$ cat config.mk
export PLATFORM = asap7
export DESIGN_NAME = dl_mac_vec
export DESIGN_NICKNAME = d
export VERILOG_FILES = /design/src/rtl/dl_mac_vec.sv
export SDC_FILE = /design/constraint.sdc
export NUM_CORES = 2
export LEC_CHECK = 0
export ABC_AREA = 1
export BUFFER_PORTS_ARGS = -buffer_cell BUFx2_ASAP7_75t_R
export CORE_ASPECT_RATIO = 1.4
export CORE_MARGIN = 1.5
export CORE_UTILIZATION = 60
export CORNER = TC
export DETAILED_ROUTE_END_ITERATION = 10
export GPL_TIMING_DRIVEN = 0
export PLACE_DENSITY = 0.8
export SYNTH_ARGS = -nofsm -noshare
export SYNTH_HDL_FRONTEND = slang
export SYNTH_SLANG_ARGS = --single-unit
$ cat constraint.sdc
# times in ps, capacitances in fF
create_clock -name clk -period 3100 [get_ports clk]
set_input_delay 465 -clock clk [delete_from_list [all_inputs] [get_ports clk]]
set_output_delay 465 -clock clk [all_outputs]
set_load 1 [all_outputs]
$ cat src/rtl/dl_mac_vec.sv
`default_nettype none
// ===========================================================================
// Module   : dl_mac_vec
// Brief    : Multi-lane, two-stage DLFloat16 multiply-accumulate engine.
//            Stage 1 multiplies a*b per lane. Stage 2 adds the addend
//            (d or the lane accumulator) and registers the result.
// Revision : 1.0 - initial release
// ===========================================================================
module dl_mac_vec #(
   parameter int LANES  = 4,
   parameter int SAT_EN = 1
) (
   input  logic                 clk,
   input  logic                 rst_n,
   input  logic                 in_valid,
   output logic                 in_ready,
   input  logic                 mode,
   input  logic                 in_first,
   input  logic                 in_last,
   input  logic [16*LANES-1:0]  a,
   input  logic [16*LANES-1:0]  b,
   input  logic [16*LANES-1:0]  d,
   output logic                 out_valid,
   input  logic                 out_ready,
   output logic [16*LANES-1:0]  c_out,
   output logic [5*LANES-1:0]   exc_flags
);

   localparam logic [15:0] C_INF = 16'hFFFF;

   // Returns {invalid, inexact, overflow, underflow, result[15:0]}.
   function automatic logic [19:0] fp_mul(input logic [15:0] x, input logic [15:0] y);
      logic        s;
      logic [6:0]  esum;
      logic [19:0] p;
      logic [5:0]  e;
      logic [8:0]  m;
      logic        inx;
      logic [15:0] sat;
      s    = x[15] ^ y[15];
      esum = {1'b0, x[14:9]} + {1'b0, y[14:9]};
      p    = 20'({1'b1, x[8:0]}) * 20'({1'b1, y[8:0]});
      // A product of two [1,2) mantissas lies in [1,4): at most one shift.
      if (p[19]) begin
         m   = p[18:10];
         inx = |p[9:0];
      end else begin
         m   = p[17:9];
         inx = |p[8:0];
      end
      e   = 6'(esum - 7'd31) + {5'd0, p[19]};
      sat = (SAT_EN != 0) ? {s, 15'h7DFE} : C_INF;
      if (x == C_INF || y == C_INF)          fp_mul = {4'b1000, C_INF};
      else if (x[14:9] == 6'd0 || y[14:9] == 6'd0) fp_mul = {4'b0000, 16'h0000};
      else if (esum <= 7'd31)                fp_mul = {4'b0001, 16'h0000};
      else if (esum > 7'd94)                 fp_mul = {4'b0010, sat};
      else if (esum == 7'd94)                fp_mul = {4'b0000, C_INF};
      else if (e == 6'd63)                   fp_mul = {4'b0010, sat};
      else                                   fp_mul = {1'b0, inx, 2'b00, s, e, m};
   endfunction

   // Returns {invalid, inexact, overflow, underflow, result[15:0]}.
   function automatic logic [19:0] fp_add(input logic [15:0] x, input logic [15:0] y);
      logic [15:0] lg, sm, sat;
      logic [5:0]  dif;
      logic [9:0]  ms, msa;
      logic [10:0] s;
      logic [3:0]  lz;
      logic [7:0]  er;
      logic [8:0]  m;
      logic        inx;
      // Larger magnitude drives the result sign and exponent.
      if (y[14:0] > x[14:0]) begin
         lg = y;
         sm = x;
      end else begin
         lg = x;
         sm = y;
      end
      dif = lg[14:9] - sm[14:9];
      ms  = {1'b1, sm[8:0]};
      msa = ms >> dif;
      inx = ((msa << dif) != ms);
      if (lg[15] == sm[15]) s = {2'b01, lg[8:0]} + {1'b0, msa};
      else                  s = {2'b01, lg[8:0]} - {1'b0, msa};
      lz = 4'd0;
      for (int i = 0; i < 10; i++) begin
         if (s[i]) lz = 4'(9 - i);
      end
      er  = s[10] ? ({2'b00, lg[14:9]} + 8'd1) : ({2'b00, lg[14:9]} - {4'd0, lz});
      m   = s[10] ? s[9:1] : 9'(s[9:0] << lz);
      inx = inx | (s[10] & s[0]);
      sat = (SAT_EN != 0) ? {lg[15], 15'h7DFE} : C_INF;
      if (x == C_INF || y == C_INF)             fp_add = {4'b0000, C_INF};
      else if (x[14:9] == 6'd0 && y[14:9] == 6'd0) fp_add = {4'b0000, 16'h0000};
      else if (x[14:9] == 6'd0)                 fp_add = {4'b0000, y};
      else if (y[14:9] == 6'd0)                 fp_add = {4'b0000, x};
      else if (s == 11'd0)                      fp_add = {1'b0, inx, 2'b00, 16'h0000};
      else if (!er[7] && er >= 8'd63)           fp_add = {1'b0, inx, 2'b10, sat};
      else if (er[7] || er == 8'd0)             fp_add = {1'b0, inx, 2'b01, lg[15], 6'd1, 9'd1};
      else                                      fp_add = {1'b0, inx, 2'b00, lg[15], er[5:0], m};
   endfunction

   logic en;
   logic s1_valid_q, s1_mode_q, s1_first_q, s1_last_q;
   logic out_valid_q;
   logic emit_d;

   assign en        = !out_valid_q || out_ready;
   assign in_ready  = en;
   assign out_valid = out_valid_q;
   assign emit_d    = s1_valid_q && (!s1_mode_q || s1_last_q);

   // Stage-1 control: beat valid plus the mode/first/last tags that travel with it
   always_ff @(posedge clk) begin
      if (!rst_n) begin
         s1_valid_q <= 1'b0;
         s1_mode_q  <= 1'b0;
         s1_first_q <= 1'b0;
         s1_last_q  <= 1'b0;
      end else if (en) begin
         s1_valid_q <= in_valid;
         s1_mode_q  <= mode;
         s1_first_q <= in_first;
         s1_last_q  <= in_last;
      end
   end

   // Output valid: only MAC beats and the last beat of an ACC burst are emitted
   always_ff @(posedge clk) begin
      if (!rst_n)  out_valid_q <= 1'b0;
      else if (en) out_valid_q <= emit_d;
   end

   for (genvar i = 0; i < LANES; i++) begin : g_lane
      logic [15:0] prod_q, d_q, acc_q, acc_d, c_q, c_d, addend;
      logic [3:0]  pflg_q, aflg_q, aflg_d, flg_q, flg_d, beat_flg;
      logic [19:0] mul_w, sum_w;

      assign mul_w = fp_mul(a[16*i +: 16], b[16*i +: 16]);

      // Stage-1 data: product, its flags and the d operand of this beat
      always_ff @(posedge clk) begin
         if (!rst_n) begin
            prod_q <= 16'h0000;
            pflg_q <= 4'h0;
            d_q    <= 16'h0000;
         end else if (en) begin
            prod_q <= mul_w[15:0];
            pflg_q <= mul_w[19:16];
            d_q    <= d[16*i +: 16];
         end
      end

      // Stage-2: addend select, add, sticky-flag merge and register next-state
      always_comb begin
         addend   = (!s1_mode_q || s1_first_q) ? d_q : acc_q;
         sum_w    = fp_add(prod_q, addend);
         beat_flg = pflg_q | sum_w[19:16];
         if (s1_mode_q && !s1_first_q) beat_flg = beat_flg | aflg_q;
         acc_d  = acc_q;
         aflg_d = aflg_q;
         c_d    = c_q;
         flg_d  = flg_q;
         if (en && s1_valid_q) begin
            if (s1_mode_q) begin
               acc_d  = sum_w[15:0];
               aflg_d = beat_flg;
            end
            if (emit_d) begin
               c_d   = sum_w[15:0];
               flg_d = beat_flg;
            end
         end
      end

      // Stage-2 state: accumulator, sticky flags and the held output
      always_ff @(posedge clk) begin
         if (!rst_n) begin
            acc_q  <= 16'h0000;
            aflg_q <= 4'h0;
            c_q    <= 16'h0000;
            flg_q  <= 4'h0;
         end else begin
            acc_q  <= acc_d;
            aflg_q <= aflg_d;
            c_q    <= c_d;
            flg_q  <= flg_d;
         end
      end

      assign c_out[16*i +: 16]    = c_q;
      assign exc_flags[5*i +: 5]  = {flg_q, 1'b0};
   end

endmodule
`default_nettype wire

---- After elaboration in Yosys (flattened, before gate mapping) ----
Cells that the tools add are included.
operators by class
  $add $sub $neg .......................... 32
  multipliers ............................. 4
  magnitude comparators ................... 16
  eq/ne operators ......................... 32
  shift operators ......................... 12
  muxes and demuxes ....................... 128
  bitwise operators ....................... 20
  reduce and logical (&&, ||, !) cells .... 71
operators by type and width
  operator                                                                              number
  19-bit 2-to-1 mux                                                                     36
  16-bit equality test (second input constant)                                          16
  16-bit 2-to-1 mux                                                                     12
  4-bit 2-to-1 mux                                                                      44
  18-bit 2-to-1 mux                                                                     8
  6-bit logical NOT                                                                     16
  10-bit by 10-bit multiplier with 20-bit output                                        4
  20-bit 2-to-1 mux                                                                     4
  9-bit 2-to-1 mux                                                                      8
  17-bit 2-to-1 mux                                                                     4
  15-bit greater-than comparator                                                        4
  10-bit by 10-bit adder with 11-bit output                                             4
  11-bit logical NOT                                                                    4
  11-bit 2-to-1 mux                                                                     4
  10-bit by 10-bit subtractor with 11-bit output                                        4
  10-bit inequality test                                                                4
  10-bit OR reduction                                                                   4
  10-bit by 4-bit << shifter with 9-bit output                                          4
  10-bit by 6-bit << shifter with 10-bit output                                         4
  10-bit by 6-bit >> shifter with 10-bit output                                         4
  9-bit OR reduction                                                                    4
  8-bit by 6-bit greater-or-equal comparator with 1-bit output (second input constant)  4
  8-bit logical NOT                                                                     4
  8-bit 2-to-1 mux                                                                      4
  other kinds (20)                                                                      107
word-level totals
  flip-flop bits (word level) ............. 309
  input bits .............................. 199
  output and inout port bits .............. 86
  word-level logic and storage cells ...... 348

---- Longest topological paths before layout ----
  depth after elaboration ................. 33
  gate-level depth with buffers ........... 59
  gate-level depth less buffers ........... 54

---- Least setup slack after synthesis ----
No wires, ideal clock.
  kind .................................... input-to-reg
  from .................................... input a[33]
  to ...................................... register g_lane[2].prod_q[4]
  library setup time ...................... 17.9 ps
  data arrival time ....................... 1462.9 ps
  required time ........................... 3082.1 ps
  path slack .............................. 1619.3 ps
  stages on the path ...................... 35
  buffers on the path ..................... 2
  cells stage by stage .................... BUFx2 -> AND2x2 -> XOR2x2 -> AO32x1 -> FAx1 -> INVx1 -> FAx1 -> INVx1 -> FAx1 -> FAx1 -> FAx1 -> INVx1 -> AO21x1 -> OAI21x1 -> AO21x1 -> NOR2x1 -> OR3x1 -> AND2x2 -> AND3x1 -> AOI211x1 -> OA21x2 -> OA21x2 -> OR2x2 -> AO21x1 -> AND3x1 -> BUFx2 -> INVx1 -> OR2x2 -> XOR2x2 -> AND5x1 -> AND2x2 -> NOR2x1 -> OA211x2 -> NOR2x1 -> OA21x2
on the way
  cells in the longest elaborated chain, start to end .. 9
  elaborated cells on any way between the ends .. 12
  those cells by class .................... 1 x add/sub; 1 x mul; 2 x eq/ne; 7 x mux; 1 x reduce/logical
ends and longest elaborated chain
  what                                            RTL line  RTL
  start, declared                                 20        input logic [16*LANES-1:0] a,
  10-bit by 10-bit multiplier with 20-bit output  42        p = 20'({1'b1, x[8:0]}) * 20'({1'b1, y[8:0]});
  6-bit by 1-bit adder with 6-bit output          51        e = 6'(esum - 7'd31) + {5'd0, p[19]};
  6-bit equality test                             58        else if (e == 6'd63) fp_mul = {4'b0010, sat};
  19-bit 2-to-1 mux                               58
  19-bit 2-to-1 mux                               57        else if (esum == 7'd94) fp_mul = {4'b0000, C_INF};
  19-bit 2-to-1 mux                               56        else if (esum > 7'd94) fp_mul = {4'b0010, sat};
  19-bit 2-to-1 mux                               55        else if (esum <= 7'd31) fp_mul = {4'b0001, 16'h0000};
  19-bit 2-to-1 mux                               54        else if (x[14:9] == 6'd0 || y[14:9] == 6'd0) fp_mul = {4'b0000, 16'h0000};
  20-bit 2-to-1 mux (*)                           53        if (x == C_INF || y == C_INF) fp_mul = {4'b1000, C_INF};
  end signal, assigned                            149       prod_q <= mul_w[15:0];
  end, declared                                   136       logic [15:0] prod_q, d_q, acc_q, acc_d, c_q, c_d, addend;
Mark *: on every way between the ends. The rest lies on a longest branch, timed or not.
A chain may end at the register's enable or synchronous reset.

---- Worst setup path in the final report ----
  from .................................... input a[38]
  to ...................................... register g_lane[2].prod_q[4]
Same word-level chain as after synthesis.

==> results_dict.tcl <==
set metrics [dict create \
    outcome "finished, final reports clean" \
    cts_resized 0 \
    crit_type "input pin to register" \
    drv_slew 0 \
    r2r_slack_ps 1638 \
    grt_pass1_wl_um 28600 \
    p_total_mw 2.42 \
    synthAdderAreaFrac_pct 7.21 \
    cts.sinks 309 \
    comb_power_share_pct 89.2 \
    final-seq-area_um2 90.1 \
    crit_arrival_ps 1578 \
    synth_area_leader_cell "DFFHQNx1" \
    clock_skew_ps 10.5 \
    syn_inst 6993 \
    netSwitchingPower_mw 1.36 \
    grt_usage_pct 15.0 \
    avgSynthCellArea_um2 0.106 \
    dp_cells 7646 \
    ys.flop_type "DFFHQNx1" \
    synth_compound_area_share_pct 32.4 \
    htree_levels 1 \
    powerDensity_nw_per_um2 3090 \
    synthTopCellsByArea "DFFHQNx1 (12%), AOI21x1 (11%), NAND2x1 (9.7%)" \
    cts_buffers 19 \
    io_buffers 267 \
    min_period_ps 1503 \
    r2r-start "s1_first_q" \
    startpoint "a[38]" \
    synth_simple_gate_area_share_pct 30.2 \
    pwr-share-seq_pct 6.9 \
    area_growth_pct 5.32 \
    fmax_mhz 665 \
    peakVddDrop_v 0.00141 \
    via_per_inst 7.70 \
    grt_pass1_vias 55005 \
    p_int_mw 1.05 \
    drive_gt1_share_pct 26.9 \
    maxCapViolCount 0 \
    slowest_stage "FAx1" \
    netlist_area_um2 743 \
    async_flop_share_pct 0 \
    fillers 6811 \
    hp-start "g_lane[3].aflg_q[1]" \
    synth_comb_area_leader "compound AO/OA/AOI/OAI gates" \
    synth.distinct_cells 49 \
    num_rows 153 \
    final_design_area_no_fill_um2 783 \
    clk_path_buf_depth 3 \
    worstMarginPinSlew_ps 164 \
    wl_m2_um 5660 \
    grt_max_degree 27 \
    dr_wl_m4_um 2530 \
    cts_setup_buffers 0 \
    placed_area_um2 774 \
    core_area_um2 1230 \
    ys_ff_latch 309 \
    multi_input_area_um2 575 \
    die_w_um 32.7 \
    ios 285 \
    ant_nets 0 \
    clk_latency_ps 94 \
    chipHeight_um 44.6 \
    fin_tns_setup_ps 0 \
    globalRouteOverflowTotal 0 \
    antennaDiodeCount 0 \
    dr_total_vias 59120 \
    slew_headroom_pct 48.6 \
    required_ps 3175 \
    yosys_warnings 1 \
    setup_violations 0 \
    start_util_pct 60.6 \
    rsz0062_at_grt "false" \
    clkTransAtPathRegs_ps 17 \
    drc 0 \
    die-area_um2 1460 \
    fin_crit_sh_pct 48.5 \
    whs_ps 66.3 \
    end_kind "register" \
    cts_hold_buf 0 \
    layout.cells.non_filler 7680 \
    critPathBufInv 8 \
    clockPowerShare_pct 4.0 \
    firstDrtPassIters 5 \
    yosysSeqAreaShare_pct 12.1 \
    first_iter_violations 1183 \
    drt_wl_total_um 18700 \
    nets 7741 \
    dp_hpwl_um 16300 \
    critPathMaxStageDelay_ps 79 \
    finalHoldViolations 0 \
    cts-root-buf "BUFx8" \
    cp_max_fo 10 \
    start_kind "input pin" \
    cts_tree "done" \
    synth_top_area_share_pct 12.1 \
    leakage_nw 621 \
    switching_share_pct 56.5 \
    hold_path_class "register to register" \
    crit_family "simple AND/OR/NAND/NOR gates" \
    m3_wirelength_um 9780 \
    synth_xor_area_share_pct 7.55 \
    wire_per_inst_um 2.44 \
    place.gp.congestion 0.674 \
]
[layout make-up]
type / count / share of cell area, %
tap: 383 / 1.43
buffer: 327 / 3.42
tie: 4 / 0.0224
clock buffer: 24 / 0.844
inverter: 1160 / 6.57
timing repair buffer: 267 / 2.49
sequential: 309 / 11.5
multi-input combinational: 5196 / 73.4
clock inverter: 10 / 0.274
[kinds of logic (layout without fill, tap and decap cells)]
| kind of cell | count (synthesis) | in the layout |
|---|---|---|
| and+or+nand+nor | 2372 | 2372 |
| AOI/OAI and AO/OA | 2209 | 2209 |
| buffers and inverters | 1487 | 1788 |
| xor gates and xnor gates | 350 | 350 |
| DFF | 309 | 309 |
| adders and majority gates | 265 | 265 |
| other | 1 | 4 |
[path summary, 6_finish.rpt]
kind | end | depth (start not counted)
min | g_lane[3].aflg_q[1] | 2
max | g_lane[2].prod_q[4] | 38
max reg2reg | g_lane[2].acc_q[3] | 54
min reg2reg | g_lane[3].aflg_q[1] | 2
[layer usage]
layer | GRT usage (%) | share of wire (%) | vias up
M1 | - | - | 22637
M3 | 33.4 | 52 | 3845
M5 | 3.35 | 3.6 | 34
M2 | 30.5 | 30 | 32116
M7 | 0.154 | 0.18 | -
M6 | 0 | 0.14 | 18
M4 | 4.80 | 14 | 470
[Yosys cell counts, types with 5 or more instances]
cell         n
AND5x1      44
XNOR2x2     48
OR4x1       18
XOR2x2     302
NOR3x1      35
MAJx2        7
BUFx12f      5
NAND2x1    820
AND4x1      51
NAND3x1     96
NAND2x2     34
OAI21x1    434
OR5x1       12
BUFx6f      18
AND2x2     433
NOR2x1     604
AO32x1      24
OA22x2       9
OR3x1       59
AOI21x1    698
OA21x2     323
INVx2       26
AND3x1     103
BUFx3       19
AO21x1     559
AOI211x1    20
DFFHQNx1   309
OR2x2       28
OA211x2     80
BUFx4f       6
INVx1     1126
OAI22x1      8
NOR2x2      28
AOI221x1    12
BUFx2      274
FAx1       258
AOI22x1     17
AO221x1     22
[power by group through the flow]
stage / registers [mW] / clock network (mW) / logic [mW]
after global placement: 0.169 / 0 / 2.12
after CTS: 0.166 / 0.0947 / 2.14
after floorplan: 0.164 / 0 / 1.91
after global routing: 0.166 / 0.0977 / 2.24
final: 0.166 / 0.0957 / 2.15
after detailed placement: 0.169 / 0 / 2.14
[sequential cells by signal, indices dropped and copies added (netlist names), 16 cells and up]
signal / cells
g_lane.c_q: 64
g_lane.pflg_q: 16
g_lane.aflg_q: 16
g_lane.acc_q: 64
g_lane.prod_q: 64
g_lane.flg_q: 16
g_lane.d_q: 64
[worst register-to-register path: cells and delay by family, from the launching register on]
family          cells  stage delay (ps)
simple gates       21              468
flops               1               66
compound gates     17              351
fa+ha+maj           2              121
xor+xnor            2              108
buf+inv            12              334
[placed cells by master, fill, tap and decap left out, types with 9 or more instances in the layout]
cell type  count
AND2x2       433
AND3x1       103
AND4x1        51
AND5x1        44
AO21x1       559
AO221x1       22
AO32x1        24
AOI211x1      20
AOI21x1      698
AOI221x1      12
AOI22x1       17
BUFx16f       16
BUFx2        542
BUFx3         19
BUFx6f        18
DFFHQNx1     309
FAx1         258
INVx1       1126
INVx2         26
NAND2x1      820
NAND2x2       34
NAND3x1       96
NOR2x1       604
NOR2x2        28
NOR3x1        35
OA211x2       80
OA21x2       323
OA22x2         9
OAI21x1      434
OR2x2         28
OR3x1         59
OR4x1         18
OR5x1         12
XNOR2x2       48
XOR2x2       302
[stage by stage]
step / util (%) / setup slack (ps)
floorplan: - / 1619
global placement: 63.1 / 1519
detailed placement: 63.1 / 1507
CTS: 63.8 / 1603
global route: 63.8 / 1557
finish: 63.8 / 1597
Power figures use the tool's default switching activity.
